`src/rtl/approx_mult_pipe_wxw.sv`:
```
// rtl/approx_mult_pipe_wxw.sv - three-stage valid/ready WxW multiplier with exact/approximate mode
// Approximate mode drops product columns below L and adds an OR-compensation bit at column L.
module approx_mult_pipe_wxw #(
  parameter int W     = 8,
  parameter int L     = 6,
  parameter int CNT_W = 16
) (
  input  logic               clk,
  input  logic               rst_n,
  input  logic               in_valid,
  output logic               in_ready,
  input  logic [W-1:0]       x,
  input  logic [W-1:0]       y,
  input  logic               mode,
  output logic               out_valid,
  input  logic               out_ready,
  output logic [2*W-1:0]     z,
  output logic               z_mode,
  input  logic               cnt_clr,
  output logic [CNT_W-1:0]   approx_cnt
);

  localparam int              PW        = 2 * W;
  localparam int              H         = W / 2;
  localparam int              COMP_COL  = (L > 0) ? L - 1 : 0;
  localparam logic [PW-1:0]   ALL_COLS  = {PW{1'b1}};
  localparam logic [PW-1:0]   KEEP_COLS = ALL_COLS << L;
  localparam logic [PW-1:0]   COMP_VAL  = {{(PW-1){1'b0}}, 1'b1} << L;
  localparam logic [CNT_W-1:0] CNT_MAX  = {CNT_W{1'b1}};

  logic               s1_valid, s2_valid, s3_valid;
  logic               s1_adv, s2_adv, s3_adv;
  logic [W-1:0]       s1_x, s1_y;
  logic               s1_mode, s2_mode;
  logic [PW-1:0]      s2_lo, s2_hi;
  logic               s2_comp;
  logic [PW-1:0]      s3_z;
  logic               s3_mode;

  logic [PW-1:0]      row, col_mask, sum_lo, sum_hi;
  logic               col_or, comp;
  logic               accept;

  // Each stage may load when its successor is empty or moving; this collapses bubbles.
  assign s3_adv   = !s3_valid || out_ready;
  assign s2_adv   = !s2_valid || s3_adv;
  assign s1_adv   = !s1_valid || s2_adv;
  assign in_ready = s1_adv;
  assign accept   = in_valid && in_ready;

  assign out_valid = s3_valid;
  assign z         = s3_z;
  assign z_mode    = s3_mode;

  // A single shifted row has no carries, so masking it by column equals dropping those pp terms.
  always_comb begin
    row      = '0;
    sum_lo   = '0;
    sum_hi   = '0;
    col_or   = 1'b0;
    col_mask = s1_mode ? KEEP_COLS : ALL_COLS;
    for (int i = 0; i < W; i++) begin
      row = s1_x[i] ? ({{W{1'b0}}, s1_y} << i) : '0;
      if (i < H) begin
        sum_lo = sum_lo + (row & col_mask);
      end else begin
        sum_hi = sum_hi + (row & col_mask);
      end
      col_or = col_or | row[COMP_COL];
    end
    comp = s1_mode && (L > 0) && col_or;
  end

  always_ff @(posedge clk or negedge rst_n) begin
    if (!rst_n) begin
      s1_valid <= 1'b0;
      s1_x     <= '0;
      s1_y     <= '0;
      s1_mode  <= 1'b0;
    end else if (s1_adv) begin
      s1_valid <= in_valid;
      if (in_valid) begin
        s1_x    <= x;
        s1_y    <= y;
        s1_mode <= mode;
      end
    end
  end

  always_ff @(posedge clk or negedge rst_n) begin
    if (!rst_n) begin
      s2_valid <= 1'b0;
      s2_lo    <= '0;
      s2_hi    <= '0;
      s2_comp  <= 1'b0;
      s2_mode  <= 1'b0;
    end else if (s2_adv) begin
      s2_valid <= s1_valid;
      if (s1_valid) begin
        s2_lo   <= sum_lo;
        s2_hi   <= sum_hi;
        s2_comp <= comp;
        s2_mode <= s1_mode;
      end
    end
  end

  // Output data only changes when a real beat moves in, so z is stable under stall.
  always_ff @(posedge clk or negedge rst_n) begin
    if (!rst_n) begin
      s3_valid <= 1'b0;
      s3_z     <= '0;
      s3_mode  <= 1'b0;
    end else if (s3_adv) begin
      s3_valid <= s2_valid;
      if (s2_valid) begin
        s3_z    <= s2_lo + s2_hi + (s2_comp ? COMP_VAL : '0);
        s3_mode <= s2_mode;
      end
    end
  end

  always_ff @(posedge clk or negedge rst_n) begin
    if (!rst_n) begin
      approx_cnt <= '0;
    end else if (cnt_clr) begin
      approx_cnt <= '0;
    end else if (accept && mode && approx_cnt != CNT_MAX) begin
      approx_cnt <= approx_cnt + {{(CNT_W-1){1'b0}}, 1'b1};
    end
  end

endmodule

```
`config.mk`:
```
export PLATFORM = asap7
export DESIGN_NAME = approx_mult_pipe_wxw
export DESIGN_NICKNAME = d
export VERILOG_FILES = /design/src/rtl/approx_mult_pipe_wxw.sv
export SDC_FILE = /design/constraint.sdc
export NUM_CORES = 1
export LEC_CHECK = 0
export BUFFER_PORTS_ARGS = -buffer_cell BUFx2_ASAP7_75t_R
export CAP_MARGIN = 20
export CORE_AREA = 1 1 16.8 17
export CORNER = TC
export CTS_BUF_LIST = BUFx2_ASAP7_75t_R BUFx4_ASAP7_75t_R BUFx8_ASAP7_75t_R
export CTS_CLUSTER_DIAMETER = 8
export CTS_CLUSTER_SIZE = 10
export DETAILED_ROUTE_END_ITERATION = 10
export DIE_AREA = 0 0 17.8 18
export GPL_TIMING_DRIVEN = 0
export PLACE_DENSITY_LB_ADDON = 0.25
export SLEW_MARGIN = 0
export SYNTH_ARGS = -nofsm -noshare
export SYNTH_HDL_FRONTEND = slang
export SYNTH_SLANG_ARGS = --single-unit
```
`constraint.sdc`:
```
# times in ps, capacitances in fF
create_clock -name clk -period 540 [get_ports clk]
set_input_delay 108 -clock clk [delete_from_list [all_inputs] [get_ports clk]]
set_output_delay 108 -clock clk [all_outputs]
set_load 5 [all_outputs]
```
`asap7_excerpts/config.mk`:
```
# Some lines of asap7/config.mk
# A value set with ?= is a default, which the design's own settings replace.
export DONT_USE_CELLS          = *x1p*_ASAP7* *xp*_ASAP7*
export DONT_USE_CELLS          += SDF* ICG*
export MIN_ROUTING_LAYER       ?= M2
export MIN_CLK_ROUTING_LAYER   ?= M4
export MAX_ROUTING_LAYER       ?= M7
```
`asap7_excerpts/tech.lef`:
```
# Some lines of asap7/lef/asap7_tech_1x_201209.lef
LAYER M1
  TYPE ROUTING ;
  DIRECTION VERTICAL ;
  PITCH 0.036 ;
  WIDTH 0.018 ;
END M1
LAYER M2
  TYPE ROUTING ;
  DIRECTION HORIZONTAL ;
  WIDTH 0.018 ;
  PITCH 0.045 0.036 ;
END M2
LAYER M3
  TYPE ROUTING ;
  DIRECTION VERTICAL ;
  PITCH 0.036 ;
  WIDTH 0.018 ;
END M3
LAYER M4
  TYPE ROUTING ;
  DIRECTION HORIZONTAL ;
  PITCH 0.048 ;
  WIDTH 0.024 ;
END M4
LAYER M5
  TYPE ROUTING ;
  DIRECTION VERTICAL ;
  PITCH 0.048 ;
  WIDTH 0.024 ;
END M5
LAYER M6
  TYPE ROUTING ;
  DIRECTION HORIZONTAL ;
  PITCH 0.064 ;
  WIDTH 0.032 ;
END M6
LAYER M7
  TYPE ROUTING ;
  DIRECTION VERTICAL ;
  PITCH 0.064 ;
  WIDTH 0.032 ;
  TYPE ROUTING ;
  DIRECTION VERTICAL ;
END M7
# Some lines of asap7/lef/asap7sc7p5t_28_R_1x_220121a.lef
SITE asap7sc7p5t
  CLASS CORE ;
  SIZE 0.054 BY 0.270 ;
END asap7sc7p5t
```
`asap7_excerpts/setRC.tcl`:
```
# Some lines of asap7/setRC.tcl
# kohm/um and fF/um, for estimates until the routed wires are extracted.
set_layer_rc -layer M2 -resistance 4.62311E-02 -capacitance 1.84542E-01
set_layer_rc -layer M3 -resistance 3.63251E-02 -capacitance 1.53955E-01
set_layer_rc -layer M4 -resistance 2.03083E-02 -capacitance 1.89434E-01
set_layer_rc -layer M5 -resistance 1.93005E-02 -capacitance 1.71593E-01
set_layer_rc -layer M6 -resistance 1.18619E-02 -capacitance 1.76146E-01
set_layer_rc -layer M7 -resistance 1.25311E-02 -capacitance 1.47030E-01
set_wire_rc -signal -resistance 3.23151E-02 -capacitance 1.73323E-01
set_wire_rc -clock -resistance 5.13971E-02 -capacitance 1.44549E-01
```
`asap7_excerpts/cells.lib`:
```
/* Excerpt of the cell library that the flow read, with its values unchanged. It holds, for a
   selection of cell families, the type with the most instances after synthesis of the first run.
   Some cells of the worst setup path after synthesis of the first run are included. Delay tables
   are given for some arcs of that path, cut to the rows and columns near its slews and loads. Of an
   arc's conditions, only those that set its delay on the path are kept. The other tables are
   samples, cut to their first index points. All files have the units and conditions of the first.
   Everything else is left out. */
/* asap7/lib/NLDM/asap7sc7p5t_AO_RVT_TT_nldm_211120.lib.gz */
library (asap7sc7p5t_AO_RVT_TT_nldm_211120) {
  delay_model : table_lookup;
  capacitive_load_unit (1,ff);
  leakage_power_unit : "1pW";
  time_unit : "1ps";
  voltage_unit : "1V";
  input_threshold_pct_fall : 50;
  input_threshold_pct_rise : 50;
  nom_temperature : 25;
  nom_voltage : 0.7;
  output_threshold_pct_fall : 50;
  output_threshold_pct_rise : 50;
  slew_lower_threshold_pct_fall : 10;
  slew_lower_threshold_pct_rise : 10;
  slew_upper_threshold_pct_fall : 90;
  slew_upper_threshold_pct_rise : 90;
  operating_conditions (PVT_0P7V_25C) {
    process : 1;
    temperature : 25;
    voltage : 0.7;
  }
  cell (AO21x1_ASAP7_75t_R) {
    area : 0.08748;
    leakage_power () {
      value : 121.333;
    }
    pin (Y) {
      direction : output;
      function : "(A1 * A2) + (B)";
      max_capacitance : 46.08;
    }
    pin (A1) {
      direction : input;
      capacitance : 0.556025;
      rise_capacitance : 0.556025;
      fall_capacitance : 0.547479;
    }
    pin (A2) {
      direction : input;
      capacitance : 0.57002;
      rise_capacitance : 0.57002;
      fall_capacitance : 0.56961;
    }
    pin (B) {
      direction : input;
      capacitance : 0.570737;
      rise_capacitance : 0.56451;
      fall_capacitance : 0.570737;
    }
  }
}
/* asap7/lib/NLDM/asap7sc7p5t_INVBUF_RVT_TT_nldm_220122.lib.gz */
library (asap7sc7p5t_INVBUF_RVT_TT_nldm_211120) {
  lu_table_template (delay_template_7x7_x1) {
    variable_1 : input_net_transition;
    variable_2 : total_output_net_capacitance;
  }
  cell (BUFx2_ASAP7_75t_R) {
    area : 0.0729;
    pin (Y) {
      direction : output;
      function : "A";
      max_capacitance : 92.16;
      timing () {
        related_pin : "A";
        timing_sense : positive_unate;
        timing_type : combinational;
        cell_fall (delay_template_7x7_x1) {
          index_1 ("20, 40");
          index_2 ("2.88, 5.76, 11.52, 23.04");
          values ( \
            "26.8191, 32.0155, 41.7962, 60.6564", \
            "33.4216, 38.7057, 48.4234, 67.1997" \
          );
        }
      }
    }
    pin (A) {
      direction : input;
      capacitance : 0.534279;
      rise_capacitance : 0.534279;
      fall_capacitance : 0.53423;
    }
  }
  cell (INVx1_ASAP7_75t_R) {
    area : 0.04374;
    leakage_power () {
      value : 51.1588;
    }
    pin (Y) {
      direction : output;
      function : "!A";
      max_capacitance : 46.08;
    }
    pin (A) {
      direction : input;
      capacitance : 0.619928;
      rise_capacitance : 0.619928;
      fall_capacitance : 0.619647;
    }
  }
}
/* asap7/lib/NLDM/asap7sc7p5t_OA_RVT_TT_nldm_211120.lib.gz */
library (asap7sc7p5t_OA_RVT_TT_nldm_211120) {
  lu_table_template (delay_template_7x7_x1) {
    variable_1 : input_net_transition;
    variable_2 : total_output_net_capacitance;
  }
  cell (OA211x2_ASAP7_75t_R) {
    area : 0.11664;
    pin (Y) {
      direction : output;
      function : "(A1 * B * C) + (A2 * B * C)";
      max_capacitance : 92.16;
      timing () {
        related_pin : "B";
        timing_sense : positive_unate;
        timing_type : combinational;
        when : "(A1 * A2 * C)";
        cell_fall (delay_template_7x7_x1) {
          index_1 ("5, 10, 20");
          index_2 ("1.44, 2.88");
          values ( \
            "35.09, 39.0991", \
            "36.8354, 40.8781", \
            "40.1358, 44.159" \
          );
        }
      }
    }
    pin (A1) {
      direction : input;
      capacitance : 0.488092;
      rise_capacitance : 0.483123;
      fall_capacitance : 0.488092;
    }
    pin (A2) {
      direction : input;
      capacitance : 0.516908;
      rise_capacitance : 0.516651;
      fall_capacitance : 0.516908;
    }
    pin (B) {
      direction : input;
      capacitance : 0.393812;
      rise_capacitance : 0.393812;
      fall_capacitance : 0.387549;
    }
    pin (C) {
      direction : input;
      capacitance : 0.404454;
      rise_capacitance : 0.404454;
      fall_capacitance : 0.395856;
    }
  }
}
/* asap7/lib/NLDM/asap7sc7p5t_SEQ_RVT_TT_nldm_220123.lib */
library (asap7sc7p5t_SEQ_RVT_TT_nldm_220123) {
  power_lut_template (passive_power_template_7x1) {
    variable_1 : input_transition_time;
  }
  cell (DFFASRHQNx1_ASAP7_75t_R) {
    area : 0.37908;
    leakage_power () {
      value : 288.555;
    }
    pin (QN) {
      direction : output;
      function : "IQN";
      max_capacitance : 46.08;
    }
    pin (CLK) {
      direction : input;
      capacitance : 0.462899;
      rise_capacitance : 0.462899;
      fall_capacitance : 0.461096;
      internal_power () {
        when : "(!D * !RESETN * !SETN * !QN)";
        rise_power (passive_power_template_7x1) {
          index_1 ("5, 10, 20");
          values ( \
            "0.267014, 0.264108, 0.259228" \
          );
        }
      }
    }
    pin (D) {
      direction : input;
      capacitance : 0.561679;
      rise_capacitance : 0.561679;
      fall_capacitance : 0.558755;
    }
    pin (RESETN) {
      direction : input;
      capacitance : 0.73979;
      rise_capacitance : 0.73979;
      fall_capacitance : 0.737324;
    }
    pin (SETN) {
      direction : input;
      capacitance : 1.07945;
      rise_capacitance : 1.07724;
      fall_capacitance : 1.07945;
    }
    ff (IQN,IQNN) {
      clear : "!SETN";
      clocked_on : "CLK";
      next_state : "!D";
      preset : "!RESETN";
    }
  }
}
/* asap7/lib/NLDM/asap7sc7p5t_SIMPLE_RVT_TT_nldm_211120.lib.gz */
library (asap7sc7p5t_SIMPLE_RVT_TT_nldm_211120) {
  lu_table_template (delay_template_7x7_x1) {
    variable_1 : input_net_transition;
    variable_2 : total_output_net_capacitance;
  }
  cell (MAJx2_ASAP7_75t_R) {
    area : 0.13122;
    pin (Y) {
      direction : output;
      function : "(A * B) + (A * C) + (B * C)";
      max_capacitance : 92.16;
      timing () {
        related_pin : "A";
        timing_sense : positive_unate;
        timing_type : combinational;
        when : "(B * !C)";
        cell_fall (delay_template_7x7_x1) {
          index_1 ("10, 20, 40, 80");
          index_2 ("1.44, 2.88");
          values ( \
            "27.2903, 30.8403", \
            "30.4606, 34.0096", \
            "36.6689, 40.2145", \
            "46.0994, 49.8746" \
          );
        }
      }
    }
    pin (A) {
      direction : input;
      capacitance : 0.597618;
      rise_capacitance : 0.597254;
      fall_capacitance : 0.597618;
    }
    pin (B) {
      direction : input;
      capacitance : 1.12771;
      rise_capacitance : 1.11877;
      fall_capacitance : 1.12771;
    }
    pin (C) {
      direction : input;
      capacitance : 0.95901;
      rise_capacitance : 0.95901;
      fall_capacitance : 0.958178;
    }
  }
  cell (NOR2x1_ASAP7_75t_R) {
    area : 0.08748;
    leakage_power () {
      value : 82.0628;
    }
    pin (Y) {
      direction : output;
      function : "(!A * !B)";
      max_capacitance : 46.08;
      timing () {
        related_pin : "B";
        timing_sense : negative_unate;
        timing_type : combinational;
        cell_rise (delay_template_7x7_x1) {
          index_1 ("20, 40");
          index_2 ("1.44, 2.88");
          values ( \
            "15.8252, 21.623", \
            "20.4139, 27.8606" \
          );
        }
      }
    }
    pin (A) {
      direction : input;
      capacitance : 1.00136;
      rise_capacitance : 0.963743;
      fall_capacitance : 1.00136;
    }
    pin (B) {
      direction : input;
      capacitance : 1.01718;
      rise_capacitance : 1.01718;
      fall_capacitance : 1.01471;
    }
  }
  cell (OR3x1_ASAP7_75t_R) {
    area : 0.08748;
    pin (Y) {
      direction : output;
      function : "(A) + (B) + (C)";
      max_capacitance : 46.08;
      timing () {
        related_pin : "A";
        timing_sense : positive_unate;
        timing_type : combinational;
        cell_fall (delay_template_7x7_x1) {
          index_1 ("40, 80, 160");
          index_2 ("0.72, 1.44");
          values ( \
            "35.1281, 38.7962", \
            "43.2963, 47.0516", \
            "55.0486, 59.0514" \
          );
        }
      }
    }
    pin (A) {
      direction : input;
      capacitance : 0.591509;
      rise_capacitance : 0.591509;
      fall_capacitance : 0.589412;
    }
    pin (B) {
      direction : input;
      capacitance : 0.553062;
      rise_capacitance : 0.541743;
      fall_capacitance : 0.553062;
    }
    pin (C) {
      direction : input;
      capacitance : 0.553348;
      rise_capacitance : 0.540973;
      fall_capacitance : 0.553348;
    }
  }
  cell (XNOR2x2_ASAP7_75t_R) {
    area : 0.16038;
    leakage_power () {
      value : 236.537;
    }
    pin (Y) {
      direction : output;
      function : "(A * B) + (!A * !B)";
      max_capacitance : 92.16;
    }
    pin (A) {
      direction : input;
      capacitance : 0.972655;
      rise_capacitance : 0.968393;
      fall_capacitance : 0.972655;
    }
    pin (B) {
      direction : input;
      capacitance : 0.940348;
      rise_capacitance : 0.940348;
      fall_capacitance : 0.83577;
    }
  }
}
```
# Word level (Yosys, flattened, before mapping)
# Cells that the tools add are included.
# W data, S select, Z words.
[word_totals]
mem_bits_rw = 0
romBits = 0
output_inout_bits = 35
in_bits = 22
latchBits = 0
reg_bits = 87
elab_cells = 64
mem_count = 0
[classes]
n_div = 0
bitwise = 15
n_eq_ne = 1
shift = 0
magnitude_cmp = 0
reduce_logical = 14
n_addsub = 9
n_mul = 0
mux = 12
[op_table]
columns = ["cell", "count"]
rows = [
  ["$add A16 B16 Y16", 7],
  ["$mux W16", 2],
  ["$add A16 B1 Y16 const B", 1],
  ["$add A16 B7 Y16", 1],
  ["$and A10 B16 Y16", 1],
  ["$and A11 B16 Y16", 1],
  ["$and A12 B16 Y16", 1],
  ["$and A13 B16 Y16", 1],
  ["$and A14 B16 Y16", 1],
  ["$and A15 B16 Y16", 1],
  ["$and A8 B16 Y16", 1],
  ["$and A9 B16 Y16", 1],
  ["$ne A16 B16 Y1 const B", 1],
  ["$mux W15", 1],
  ["$mux W14", 1],
  ["$mux W13", 1],
  ["$mux W12", 1],
  ["$mux W11", 1],
  ["$mux W10", 1],
  ["$mux W9", 1],
  ["$mux W8", 1],
  ["$mux W7", 1],
  ["$or A1 B1 Y1", 7],
  ["$mux W6", 1],
  ["5 further kinds", 14],
]

# Longest topological paths before layout
# Gate-level depths: netlist of the first run.
[depth]
ltp_word = 9
ltp_mapped = 18
ltp_nobuf = 17

# Worst setup path before layout of the first run
# OpenSTA, ideal clock, no wires.
[synth_path]
path_kind = "flip-flop to flip-flop"
startpoint = "register s1_x[2]"
endpoint = "register s2_lo[10]"
setup_slack_ps = -52.1
setup_ps = 18.8
stages_incl_launch_ff = 19
arrival_time_ps = 573.2
period_less_slack_ps = 592.1
t_required_ps = 521.2
cell_sequence = "DFFASRHQNx1 > BUFx2 > NOR2x1 > XNOR2x2 > XNOR2x2 > AND2x2 > FAx1 > OR3x1 > INVx1 > FAx1 > INVx1 > FAx1 > MAJx2 > OAI21x1 > NOR2x1 > OR3x1 > OA211x2 > XNOR2x2 > OA21x2"
[synth_via]
elab_chain_cells = 4
[synth_rtl]
columns = ["item", "line", "rtl"]
rows = [
  ["from (decl)", "33", "logic [W-1:0] s1_x, s1_y;"],
  ["from (signal assigned)", "77", "s1_x <= '0;"],
  ["from (signal assigned)", "83", "s1_x <= x;"],
  ["$mux W10", "63", "row = s1_x[i] ? ({{W{1'b0}}, s1_y} << i) : '0;"],
  ["$and A10 B16 Y16", "65", "sum_lo = sum_lo + (row & col_mask);"],
  ["$add A16 B16 Y16 (2 in series)", "65", ""],
  ["to (signal assigned)", "100", "s2_lo <= sum_lo;"],
  ["to (decl)", "35", "logic [PW-1:0] s2_lo, s2_hi;"],
]
# No other way between the ends.
# A chain may end at the register's enable or synchronous reset.

# Worst setup path after layout of the first run
# Same ends and word-level chain as after synthesis.

# Cells and area after synthesis of the first run, for the excerpt's cell types
[synth_cell_usage]
columns = ["cell_type", "count", "area_um2"]
rows = [
  ["DFFASRHQNx1", 79, 29.947],
  ["INVx1", 78, 3.412],
  ["NOR2x1", 75, 6.561],
  ["XNOR2x2", 53, 8.500],
  ["AO21x1", 46, 4.024],
  ["BUFx2", 33, 2.406],
  ["MAJx2", 27, 3.543],
  ["OR3x1", 22, 1.925],
  ["OA211x2", 10, 1.166],
  ["other types (22)", 214, 24.334],
  ["all cells", 637, 85.818],
]

# Worst setup path after synthesis of the first run, arc by arc
# OpenSTA, ideal clock, no wires.
[synth_path_start]
path_kind = "flip-flop to flip-flop"
launch_clk_at_ps = 0.0
[synth_arcs]
columns = ["cell_type", "pins", "edge_in_out", "in_slew_ps", "fanout", "load_fF", "cell_delay_ps"]
rows = [
  ["DFFASRHQNx1", "CLK to QN", "rise to fall", 0.0, 2, 1.55, 57.1],
  ["BUFx2", "A to Y", "fall to fall", 28.5, 10, 8.90, 40.2],
  ["NOR2x1", "B to Y", "fall to rise", 34.1, 2, 1.90, 21.3],
  ["XNOR2x2", "B to Y", "rise to fall", 26.8, 1, 0.84, 38.0],
  ["XNOR2x2", "B to Y", "fall to rise", 10.0, 1, 0.53, 27.7],
  ["AND2x2", "B to Y", "rise to rise", 8.8, 1, 2.00, 22.0],
  ["FAx1", "B to SN", "rise to fall", 14.5, 2, 1.84, 60.9],
  ["OR3x1", "A to Y", "fall to fall", 45.0, 2, 1.09, 38.0],
  ["INVx1", "A to Y", "fall to rise", 15.3, 1, 1.49, 13.7],
  ["FAx1", "CI to CON", "rise to fall", 17.1, 2, 1.75, 24.1],
  ["INVx1", "A to Y", "fall to rise", 36.0, 1, 1.49, 19.9],
  ["FAx1", "CI to CON", "rise to fall", 22.7, 2, 1.57, 24.9],
  ["MAJx2", "A to Y", "fall to fall", 34.5, 1, 0.95, 33.8],
  ["OAI21x1", "A2 to Y", "fall to rise", 11.3, 4, 3.91, 24.5],
  ["NOR2x1", "B to Y", "rise to fall", 40.9, 1, 0.55, 14.4],
  ["OR3x1", "C to Y", "fall to fall", 14.3, 1, 0.39, 28.3],
  ["OA211x2", "B to Y", "fall to fall", 10.7, 1, 0.97, 35.8],
  ["XNOR2x2", "A to Y", "fall to rise", 14.0, 1, 0.58, 29.3],
  ["OA21x2", "A2 to Y", "rise to rise", 9.0, 1, 0.56, 19.4],
]
[synth_capture]
arrival_time_ps = 573.2
t_required_ps = 521.2
setup_slack_ps = -52.1

==> flow_metrics.tcl, run 1 <==
set metrics [dict create \
    status "complete, but fails checks" \
    syn_area_um2 85.8 \
    clock_path_buffers 2 \
    routedWlPerCell_um 1.64 \
    rows 58 \
    cp_max_fo 4 \
    postSynth.asyncResetShare_pct 100 \
    synth-seq-area-share_pct 34.9 \
    p_sw_share_pct 39.7 \
    utilization_pct 41.5 \
    pwr-share-clk_pct 12.6 \
    io_pins 57 \
    gp_routability_congestion 0.546 \
    grt_max_degree 41 \
    die-area_um2 320 \
    cap_violations 0 \
    die_x_um 17.8 \
    area_growth_pct 19.3 \
    drv_slew 0 \
    setup_slack_ps -27.6 \
    drc 0 \
    drive_gt1_share_pct 40.1 \
    fillCellCount 1333 \
    hp-class "primary input to register" \
    violations "setup timing" \
    drt-vias-per-instance 6.08 \
    cts.sinks 79 \
    ant_nets 0 \
    max_slew_margin_pct 58.6 \
    gr-usage-all-layers_pct 6.05 \
    io_buffer_count 56 \
    fin_crit_sh_pct 105 \
    arrival_ps 615 \
    yosysUniqueCellTypes 31 \
    ys_ff_latch 79 \
    start_util_pct 34.8 \
    worstHoldPathCells 2 \
    max_freq_ghz 1.76 \
    drt_wl_total_um 1530 \
    crit_type "register to register" \
    grt_first_pass_wirelength_um 2550 \
    syn_avg_cell_area_um2 0.135 \
    grt_setup_unrepaired "true" \
    fin_nets 854 \
    yosysWarnings 1 \
    clk_latency_ps 65 \
    internal-power_mw 0.511 \
    grt_pass1_vias 5190 \
    synth_ff_type "DFFASRHQNx1" \
    cts_tree "done" \
    ff2ff_path_depth 19 \
    drtIter0Drc 58 \
    power_mw 0.847 \
    min_period_ps 568 \
    p_leak_nw 74.3 \
    start_kind "register" \
    coreArea_um2 247 \
    clk_pin_slew_ps 27 \
    syn-instance-count 637 \
    power_switching_mw 0.336 \
    hpwl_um 1190 \
    setup_violations 3 \
    antenna-diode-count 0 \
    required_ps 587 \
    num_vias 5669 \
    hold_viol 0 \
    p_seq_share_pct 27.5 \
    power_density_nw_per_um2 8270 \
    fp.dieH_um 18 \
    numCtsBuffers 9 \
    fin_worst_skew_ps 4.57 \
    setup.worst_path.end_class "register" \
    worstMarginPinSlew_ps 132 \
    clock-root-buffer "BUFx4" \
    comb_power_share_pct 59.8 \
    drt-pass1-iter-count 3 \
    htree_levels 3 \
    gr-total-overflow 0 \
    ir_drop_uv 3620 \
]
[per-stage QoR]
stage | area, um2 | setup slack [ps] | cells | setup TNS [ps] | hold WS, ps
floorplan | 89.3 | -37.8 | 715 | -37.8 | 56.8
global placement | 96.8 | -67.3 | 887 | -174 | 60.6
detailed placement | 97.2 | -68.3 | 888 | -188 | 60.9
CTS | 102 | -35.5 | 925 | -46.4 | 46.7
global route | 102 | -48.0 | 932 | -89.7 | 44.9
finish | 102 | -27.6 | 932 | -33.6 | 50.8
[routing by layer]
metal  routed length [um]  share of wire (%)  global-route usage, %  up-vias
M1                      -                  -                      -     2275
M6                      0                  0                      0        0
M4                     93                6.1                   1.79       29
M5                     25                1.6                   1.25        0
M2                    697                 46                   15.2     3177
M7                      0                  0                      0        -
M3                    710                 46                   11.4      188
[logic make-up (layout without fill, tap and decap cells)]
family	Yosys count	after routing	synth area share, %
and+or+nand+nor	209	209	21.8
AOI/OAI and AO/OA	120	120	14.5
buffers and inverters	112	213	6.95
DFF	79	79	34.9
xor gates and xnor gates	68	68	12.7
adders and majority gates	48	48	9.12
other	1	79	0.0510
[layout by cell type (no fill, tap or decap), drive strengths merged]
cell type / synthesis / final
OR3: 22 / 22
NAND2: 37 / 37
BUF: 34 / 129
MAJ: 27 / 27
OAI22: 1 / 1
OR5: 3 / 3
CKINVDC: 0 / 1
AOI21: 4 / 4
DFFASRHQN: 79 / 79
AO211: 1 / 1
AOI211: 2 / 2
AND4: 3 / 3
AND2: 27 / 27
NOR2: 75 / 75
AO32: 2 / 2
OA21: 37 / 37
OR2: 12 / 12
XOR2: 15 / 15
OA211: 10 / 10
OR4: 12 / 12
OA22: 1 / 1
OAI21: 15 / 15
INV: 78 / 83
NOR3: 1 / 1
AO21: 46 / 46
FA: 21 / 21
AO22: 1 / 1
AND3: 17 / 17
TIEHI: 1 / 79
XNOR2: 53 / 53
[cell usage after synthesis (17+ instances only)]
library cell | n | area (um2)
AO21x1 | 46 | 4.02
FAx1 | 21 | 4.29
INVx1 | 78 | 3.41
MAJx2 | 27 | 3.54
BUFx2 | 33 | 2.41
AND2x2 | 27 | 2.36
DFFASRHQNx1 | 79 | 29.9
XNOR2x2 | 53 | 8.50
NAND2x1 | 37 | 3.24
NOR2x1 | 75 | 6.56
OA21x2 | 37 | 3.78
AND3x1 | 17 | 1.49
OR3x1 | 22 | 1.92
[flip-flops by register name, summed over array words and instances, names as in the netlist]
register	count
s2_mode	1
approx_cnt	16
s1_y	8
z_mode	1
out_valid	1
z	16
s1_x	8
s2_hi	12
s2_comp	1
s1_valid	1
s2_valid	1
s1_mode	1
s2_lo	12
[worst paths after layout]
check                                       to  slack [ps]  startpoint
worst max-delay path                 s2_lo[10]         -28     s1_x[2]
worst min-delay path            approx_cnt[15]          51     cnt_clr
worst max register to register       s2_lo[10]         -28     s1_x[2]
worst min register to register        s2_lo[0]          60    s2_lo[0]
max in group asynchronous              s1_x[6]         375       rst_n
min in group asynchronous                 z[0]          55       rst_n
[worst max-delay path, stage by stage (launching register included)]
cell	delay, ps
DFFASRHQNx1	68
BUFx6f	25
NOR2x2	10
XNOR2x2	35
XNOR2x2	29
AND2x4	20
FAx1	39
BUFx3	24
OR3x1	29
INVx1	14
FAx1	22
INVx1	19
FAx1	24
MAJx2	34
OAI21x1	26
NOR2x1	15
OR3x1	29
OA211x2	38
XNOR2x2	30
OA21x2	20
[power groups by stage]
stage               logic [mW]  clock network [mW]  registers, mW
finish                   0.507               0.107          0.233
global route             0.534               0.115          0.237
CTS                      0.504               0.110          0.234
detailed placement       0.489                   0          0.239
global placement         0.486                   0          0.239
floorplan                0.433                   0          0.235
[layout make-up]
type / count / area [um2] / area share (%)
repair buffers: 85 / 7.10 / 6.94
flip-flops and latches: 79 / 29.9 / 29.3
well taps: 116 / 3.38 / 3.30
clock inverters: 6 / 0.729 / 0.712
inverters: 78 / 3.44 / 3.36
tie cells: 79 / 3.46 / 3.38
multi-input cells: 445 / 50.2 / 49.0
clock buffers: 10 / 1.09 / 1.07
plain buffers: 34 / 3.06 / 2.99
[timing repair]
action	in CTS	in global routing
resized for setup	16	9
hold buffers	0	0
pin swaps	16	19
endpoints found under the setup margin	6	7
setup buffers	21	8
Power figures use the tool's default switching activity.
==> run 2: changes to the inputs <==
Clock period 540 ps to 607 ps, I/O delays scaled along.
==> flow_metrics.tcl, run 2 (synthesized netlist as in run 1, its figures left out) <==
set metrics [dict create \
    htree_levels 3 \
    worstMarginPinSlew_ps 129 \
    grt_setup_unrepaired "true" \
    slowest_delay_ps 68 \
    fin_nets 829 \
    drtIter0Drc 89 \
    cp_slowest_cell "DFFASRHQNx1" \
    ant_nets 0 \
    max_freq_ghz 1.69 \
    start_util_pct 34.8 \
    utilization_pct 40.1 \
    cp_max_fo 10 \
    max_slew_margin_pct 59.7 \
    io_pins 57 \
    cp_num_buf_inv 3 \
    stdcell_area_um2 99.0 \
    drt-vias-per-instance 6.20 \
    drc 0 \
    multi_input_area_um2 49.9 \
    m3_length_um 705 \
    place_area_um2 97.1 \
    numCtsBuffers 9 \
    hpwl_um 1190 \
    p_leak_nw 69.1 \
    power_density_nw_per_um2 7370 \
    gp_routability_congestion 0.544 \
    layout_common_cells "BUFx2 (84), DFFASRHQNx1 (79), TIEHIx1 (79)" \
    setup_violations 0 \
    gr-usage-all-layers_pct 5.97 \
    clock-root-buffer "BUFx4" \
    fin_worst_skew_ps 4.51 \
    fillCellCount 1315 \
    crit_type "register to register" \
    rows 58 \
    start_kind "register" \
    fp.dieH_um 18 \
    hold_viol 0 \
    wl_m2_um 677 \
    final_common_cell "BUFx2" \
    coreArea_um2 247 \
    min_period_ps 593 \
    wl_m4_um 98 \
    drt-pass1-iter-count 4 \
    die_x_um 17.8 \
    num_vias 5627 \
    hp-class "register to register" \
    routedWlPerCell_um 1.67 \
    clk_latency_ps 65 \
    path_cells "BUFx6f, NOR2x1, XNOR2x2, XNOR2x2, AND2x2, FAx1, OR3x1, INVx1, FAx1, INVx1, FAx1, MAJx2, OAI21x1, NOR2x1, OR3x1, OA211x2, XNOR2x2, OA21x2" \
    ir_drop_uv 3280 \
    io_buffer_count 56 \
    clk_pin_slew_ps 26 \
    grt_pass1_vias 5100 \
    drt_wl_total_um 1510 \
    cp_top_family "adder cells" \
    seqCellArea_um2 29.9 \
    cts.sinks 79 \
    die-area_um2 320 \
    grt_max_degree 45 \
    setup.worst_path.end_class "register" \
    cts_tree "done" \
    dr.max_layer_used "M5" \
    required_ps 654 \
    arrival_ps 640 \
    gr-total-overflow 0 \
    cap_violations 0 \
    status "finished clean" \
    ctsHoldBuffers 0 \
    drive_gt1_share_pct 37.4 \
    antenna-diode-count 0 \
    area_growth_pct 15.3 \
    drv_slew 0 \
    clock_path_buffers 2 \
    grt_first_pass_wirelength_um 2510 \
    fin_crit_sh_pct 97.6 \
]
[run 2: area by class of cell]
cell class | count | area share (%)
clock buffers | 10 | 1.00
well taps | 116 | 3.42
flip-flops and latches | 79 | 30.3
clock inverters | 6 | 0.442
inverters | 78 | 3.45
multi-input cells | 445 | 50.4
tie cells | 79 | 3.49
plain buffers | 34 | 2.71
repair buffers | 60 | 4.85
[run 2: metal layers]
metal  global-route usage (%)  vias to the layer above
M7                          0                        -
M6                          0                        0
M5                       1.50                        0
M4                       1.97                       28
M3                       10.9                      187
M2                       15.0                     3188
M1                          -                     2224
[run 2: metrics by stage]
step	setup TNS (ps)	worst slack, ps	total power [mW]	hold WS (ps)	instances
after floorplan	0	14.9	0.594	56.8	715
after global placement	-13.9	-13.9	0.644	60.5	887
after CTS	0	1.62	0.734	59.8	905
final	0	14.4	0.729	58.4	907
after detailed placement	-16.8	-16.8	0.647	60.8	888
after global routing	-3.74	-3.74	0.762	56.3	907
[run 2: power by group]
group	leakage [nW]	switching [mW]	internal, mW
clock	1.60	0.0551	0.0320
combinational	54.2	0.208	0.226
sequential	13.3	0.0290	0.179
[run 2: worst register-to-register path, stage delays in order, from the launching register on]
cell and delay (ps):
DFFASRHQNx1 68, BUFx6f 30, NOR2x1 19, XNOR2x2 38
XNOR2x2 28, AND2x2 23, FAx1 52, OR3x1 38
INVx1 14, FAx1 25, INVx1 22, FAx1 26
MAJx2 35, OAI21x1 25, NOR2x1 15, OR3x1 29
OA211x2 36, XNOR2x2 30, OA21x2 20
[run 2: path summary, 6_finish.rpt]
check / slack [ps] / endpoint / depth (start not counted) / startpoint
hold reg to reg: 58 / s2_lo[0] / 1 / s2_lo[0]
min in group asynchronous: 68 / z[0] / 1 / rst_n
setup / recovery: 14 / s2_lo[10] / 18 / s1_x[2]
setup reg to reg: 14 / s2_lo[10] / 18 / s1_x[2]
max in group asynchronous: 436 / s1_y[1] / 2 / rst_n
hold / removal: 58 / s2_lo[0] / 1 / s2_lo[0]
[run 2: what timing repair did]
action | CTS | global route
setup endpoints to repair | 1 | 3
pin swaps | 1 | 5
setup buffers | 1 | 2
gates resized for setup | 1 | 6
==> run 3: changes to the inputs <==
Settings changed: REMOVE_ABC_BUFFERS from default to 1.
==> flow_metrics.tcl, run 3 (synthesized netlist as in run 1, its figures left out) <==
set metrics [dict create \
    grt_max_degree 38 \
    io_pins 57 \
    hp-class "primary input to asynchronous set/reset pin" \
    power_density_nw_per_um2 7450 \
    dp.cells 855 \
    drc 0 \
    cp_slowest_cell "DFFASRHQNx1" \
    setup.worst_path.end_class "register" \
    instances_no_fill 894 \
    worstMarginPinSlew_ps 198 \
    hold_viol 0 \
    clk_pin_slew_ps 32 \
    setup_violations 0 \
    start_util_pct 34.8 \
    gr-usage-all-layers_pct 5.67 \
    crit_type "register to register" \
    grt_pass1_vias 5001 \
    crit_path_end "s2_lo[10]" \
    stdcell_area_um2 99.5 \
    ctsResizeCount 0 \
    place_area_um2 94.8 \
    ff2ff_path_depth 17 \
    fp.dieH_um 18 \
    path_cells "NOR2x1, XNOR2x2, XNOR2x2, AND2x2, FAx1, OR3x1, INVx1, FAx1, INVx1, FAx1, MAJx2, OAI21x1, NOR2x1, OR3x1, OA211x2, XNOR2x2, OA21x2" \
    status "finished clean" \
    antenna-diode-count 0 \
    drt-pass1-iter-count 3 \
    coreArea_um2 247 \
    max_freq_ghz 1.69 \
    cts.sinks 79 \
    numCtsBuffers 9 \
    multi_input_area_um2 49.9 \
    fin_hold_ws_ps 52.6 \
    setup-tns-final_ps 0 \
    reg2reg_from "s1_y[2]" \
    power_mw 0.741 \
    fillCellCount 1289 \
    clock_path_buffers 2 \
    gr-total-overflow 0 \
    routedWlPerCell_um 1.64 \
    grt_first_pass_wirelength_um 2400 \
    max_slew_margin_pct 38.1 \
    hpwl_um 1100 \
    rows 58 \
    start_kind "register" \
    fin_nets 816 \
    drv_slew 0 \
    fin_worst_skew_ps 5.87 \
    drt_wl_total_um 1470 \
    htree_levels 3 \
    die-area_um2 320 \
    drt-vias-per-instance 6.18 \
    seqCellArea_um2 29.9 \
    gp_routability_congestion 0.519 \
    clock-root-buffer "BUFx4" \
    io_buffer_count 56 \
    ir_drop_uv 2080 \
    grt_setup_unrepaired "true" \
    fin_crit_sh_pct 97.7 \
    p_leak_nw 69.3 \
    r2r_slack_ps 14 \
    drive_gt1_share_pct 36.4 \
    layout_common_cells "DFFASRHQNx1 (79), TIEHIx1 (79), INVx1 (78)" \
    ant_nets 0 \
    r2r_end "s2_lo[10]" \
    area_growth_pct 16.0 \
    arrival_ps 644 \
    slowest_delay_ps 77 \
    drtIter0Drc 129 \
    clk_latency_ps 68 \
    min_period_ps 593 \
    required_ps 658 \
    cap_violations 0 \
    cts_tree "done" \
    cp_max_fo 4 \
    critPathLaunch "s1_y[2]" \
    die_x_um 17.8 \
    num_vias 5529 \
]
## run 3: cell types whose count changed in the layout (fill, tap and decap cells not counted), sizes merged
cell     change
BUF         -14
CKINVDC      +4
INV          -3
## run 3: layout make-up
cell class | count | area share (%)
tie | 79 | 3.47
tap | 116 | 3.40
timing repair buffer | 81 | 7.02
inverter | 78 | 3.43
clock inverter | 7 | 1.55
sequential | 79 | 30.1
multi-input combinational | 445 | 50.1
clock buffer | 9 | 0.923
## run 3: per-layer routing
layer,track usage (%),wire (um)
M2,14.1,663
M3,10.8,702
M4,1.43,70
M5,1.44,33
M6,0,0
M7,0,0
## run 3: worst min-delay path by stage
stage / start / end / slack (ps) / cells after the start
detailed placement: s2_lo[0] / s2_lo[0] / 59 / 1
CTS: rst_n / approx_cnt[9] / 52 / 1
finish: rst_n / approx_cnt[9] / 53 / 1
global placement: s2_lo[0] / s2_lo[0] / 59 / 1
floorplan: s2_lo[0] / s2_lo[0] / 57 / 1
global route: rst_n / approx_cnt[9] / 51 / 1
## run 3: critical path, delay by kind of cell, from the launching register on
kind / cells / cell delay [ps]
adder cells (fa/ha/maj): 4 / 149
AND/OR/NAND/NOR: 5 / 135
XOR/XNOR: 3 / 97
AO/OA/AOI/OAI: 3 / 82
flip-flops: 1 / 77
buffers and inverters: 2 / 35
## run 3: what timing repair did
item | 4_1_cts | 5_1_grt
setup endpoints to repair | 1 | 3
setup buffers | 10 | 11
hold buffers | 0 | 0
## run 3: stage by stage
step | util (%) | worst slack (ps)
final | 40.3 | 14.0
after global routing | 40.3 | -4.91
after CTS | 39.8 | 4.31
after detailed placement | 38.4 | -37.8
after global placement | 38.1 | -39.3
after floorplan | - | 0.646
## run 3: report_power, final
group	switching [mW]	internal, mW	leakage [nW]
Clock	0.0668	0.0347	2.00
Combinational	0.195	0.225	54.1
Sequential	0.0413	0.179	13.3
Total	0.303	0.438	69.3
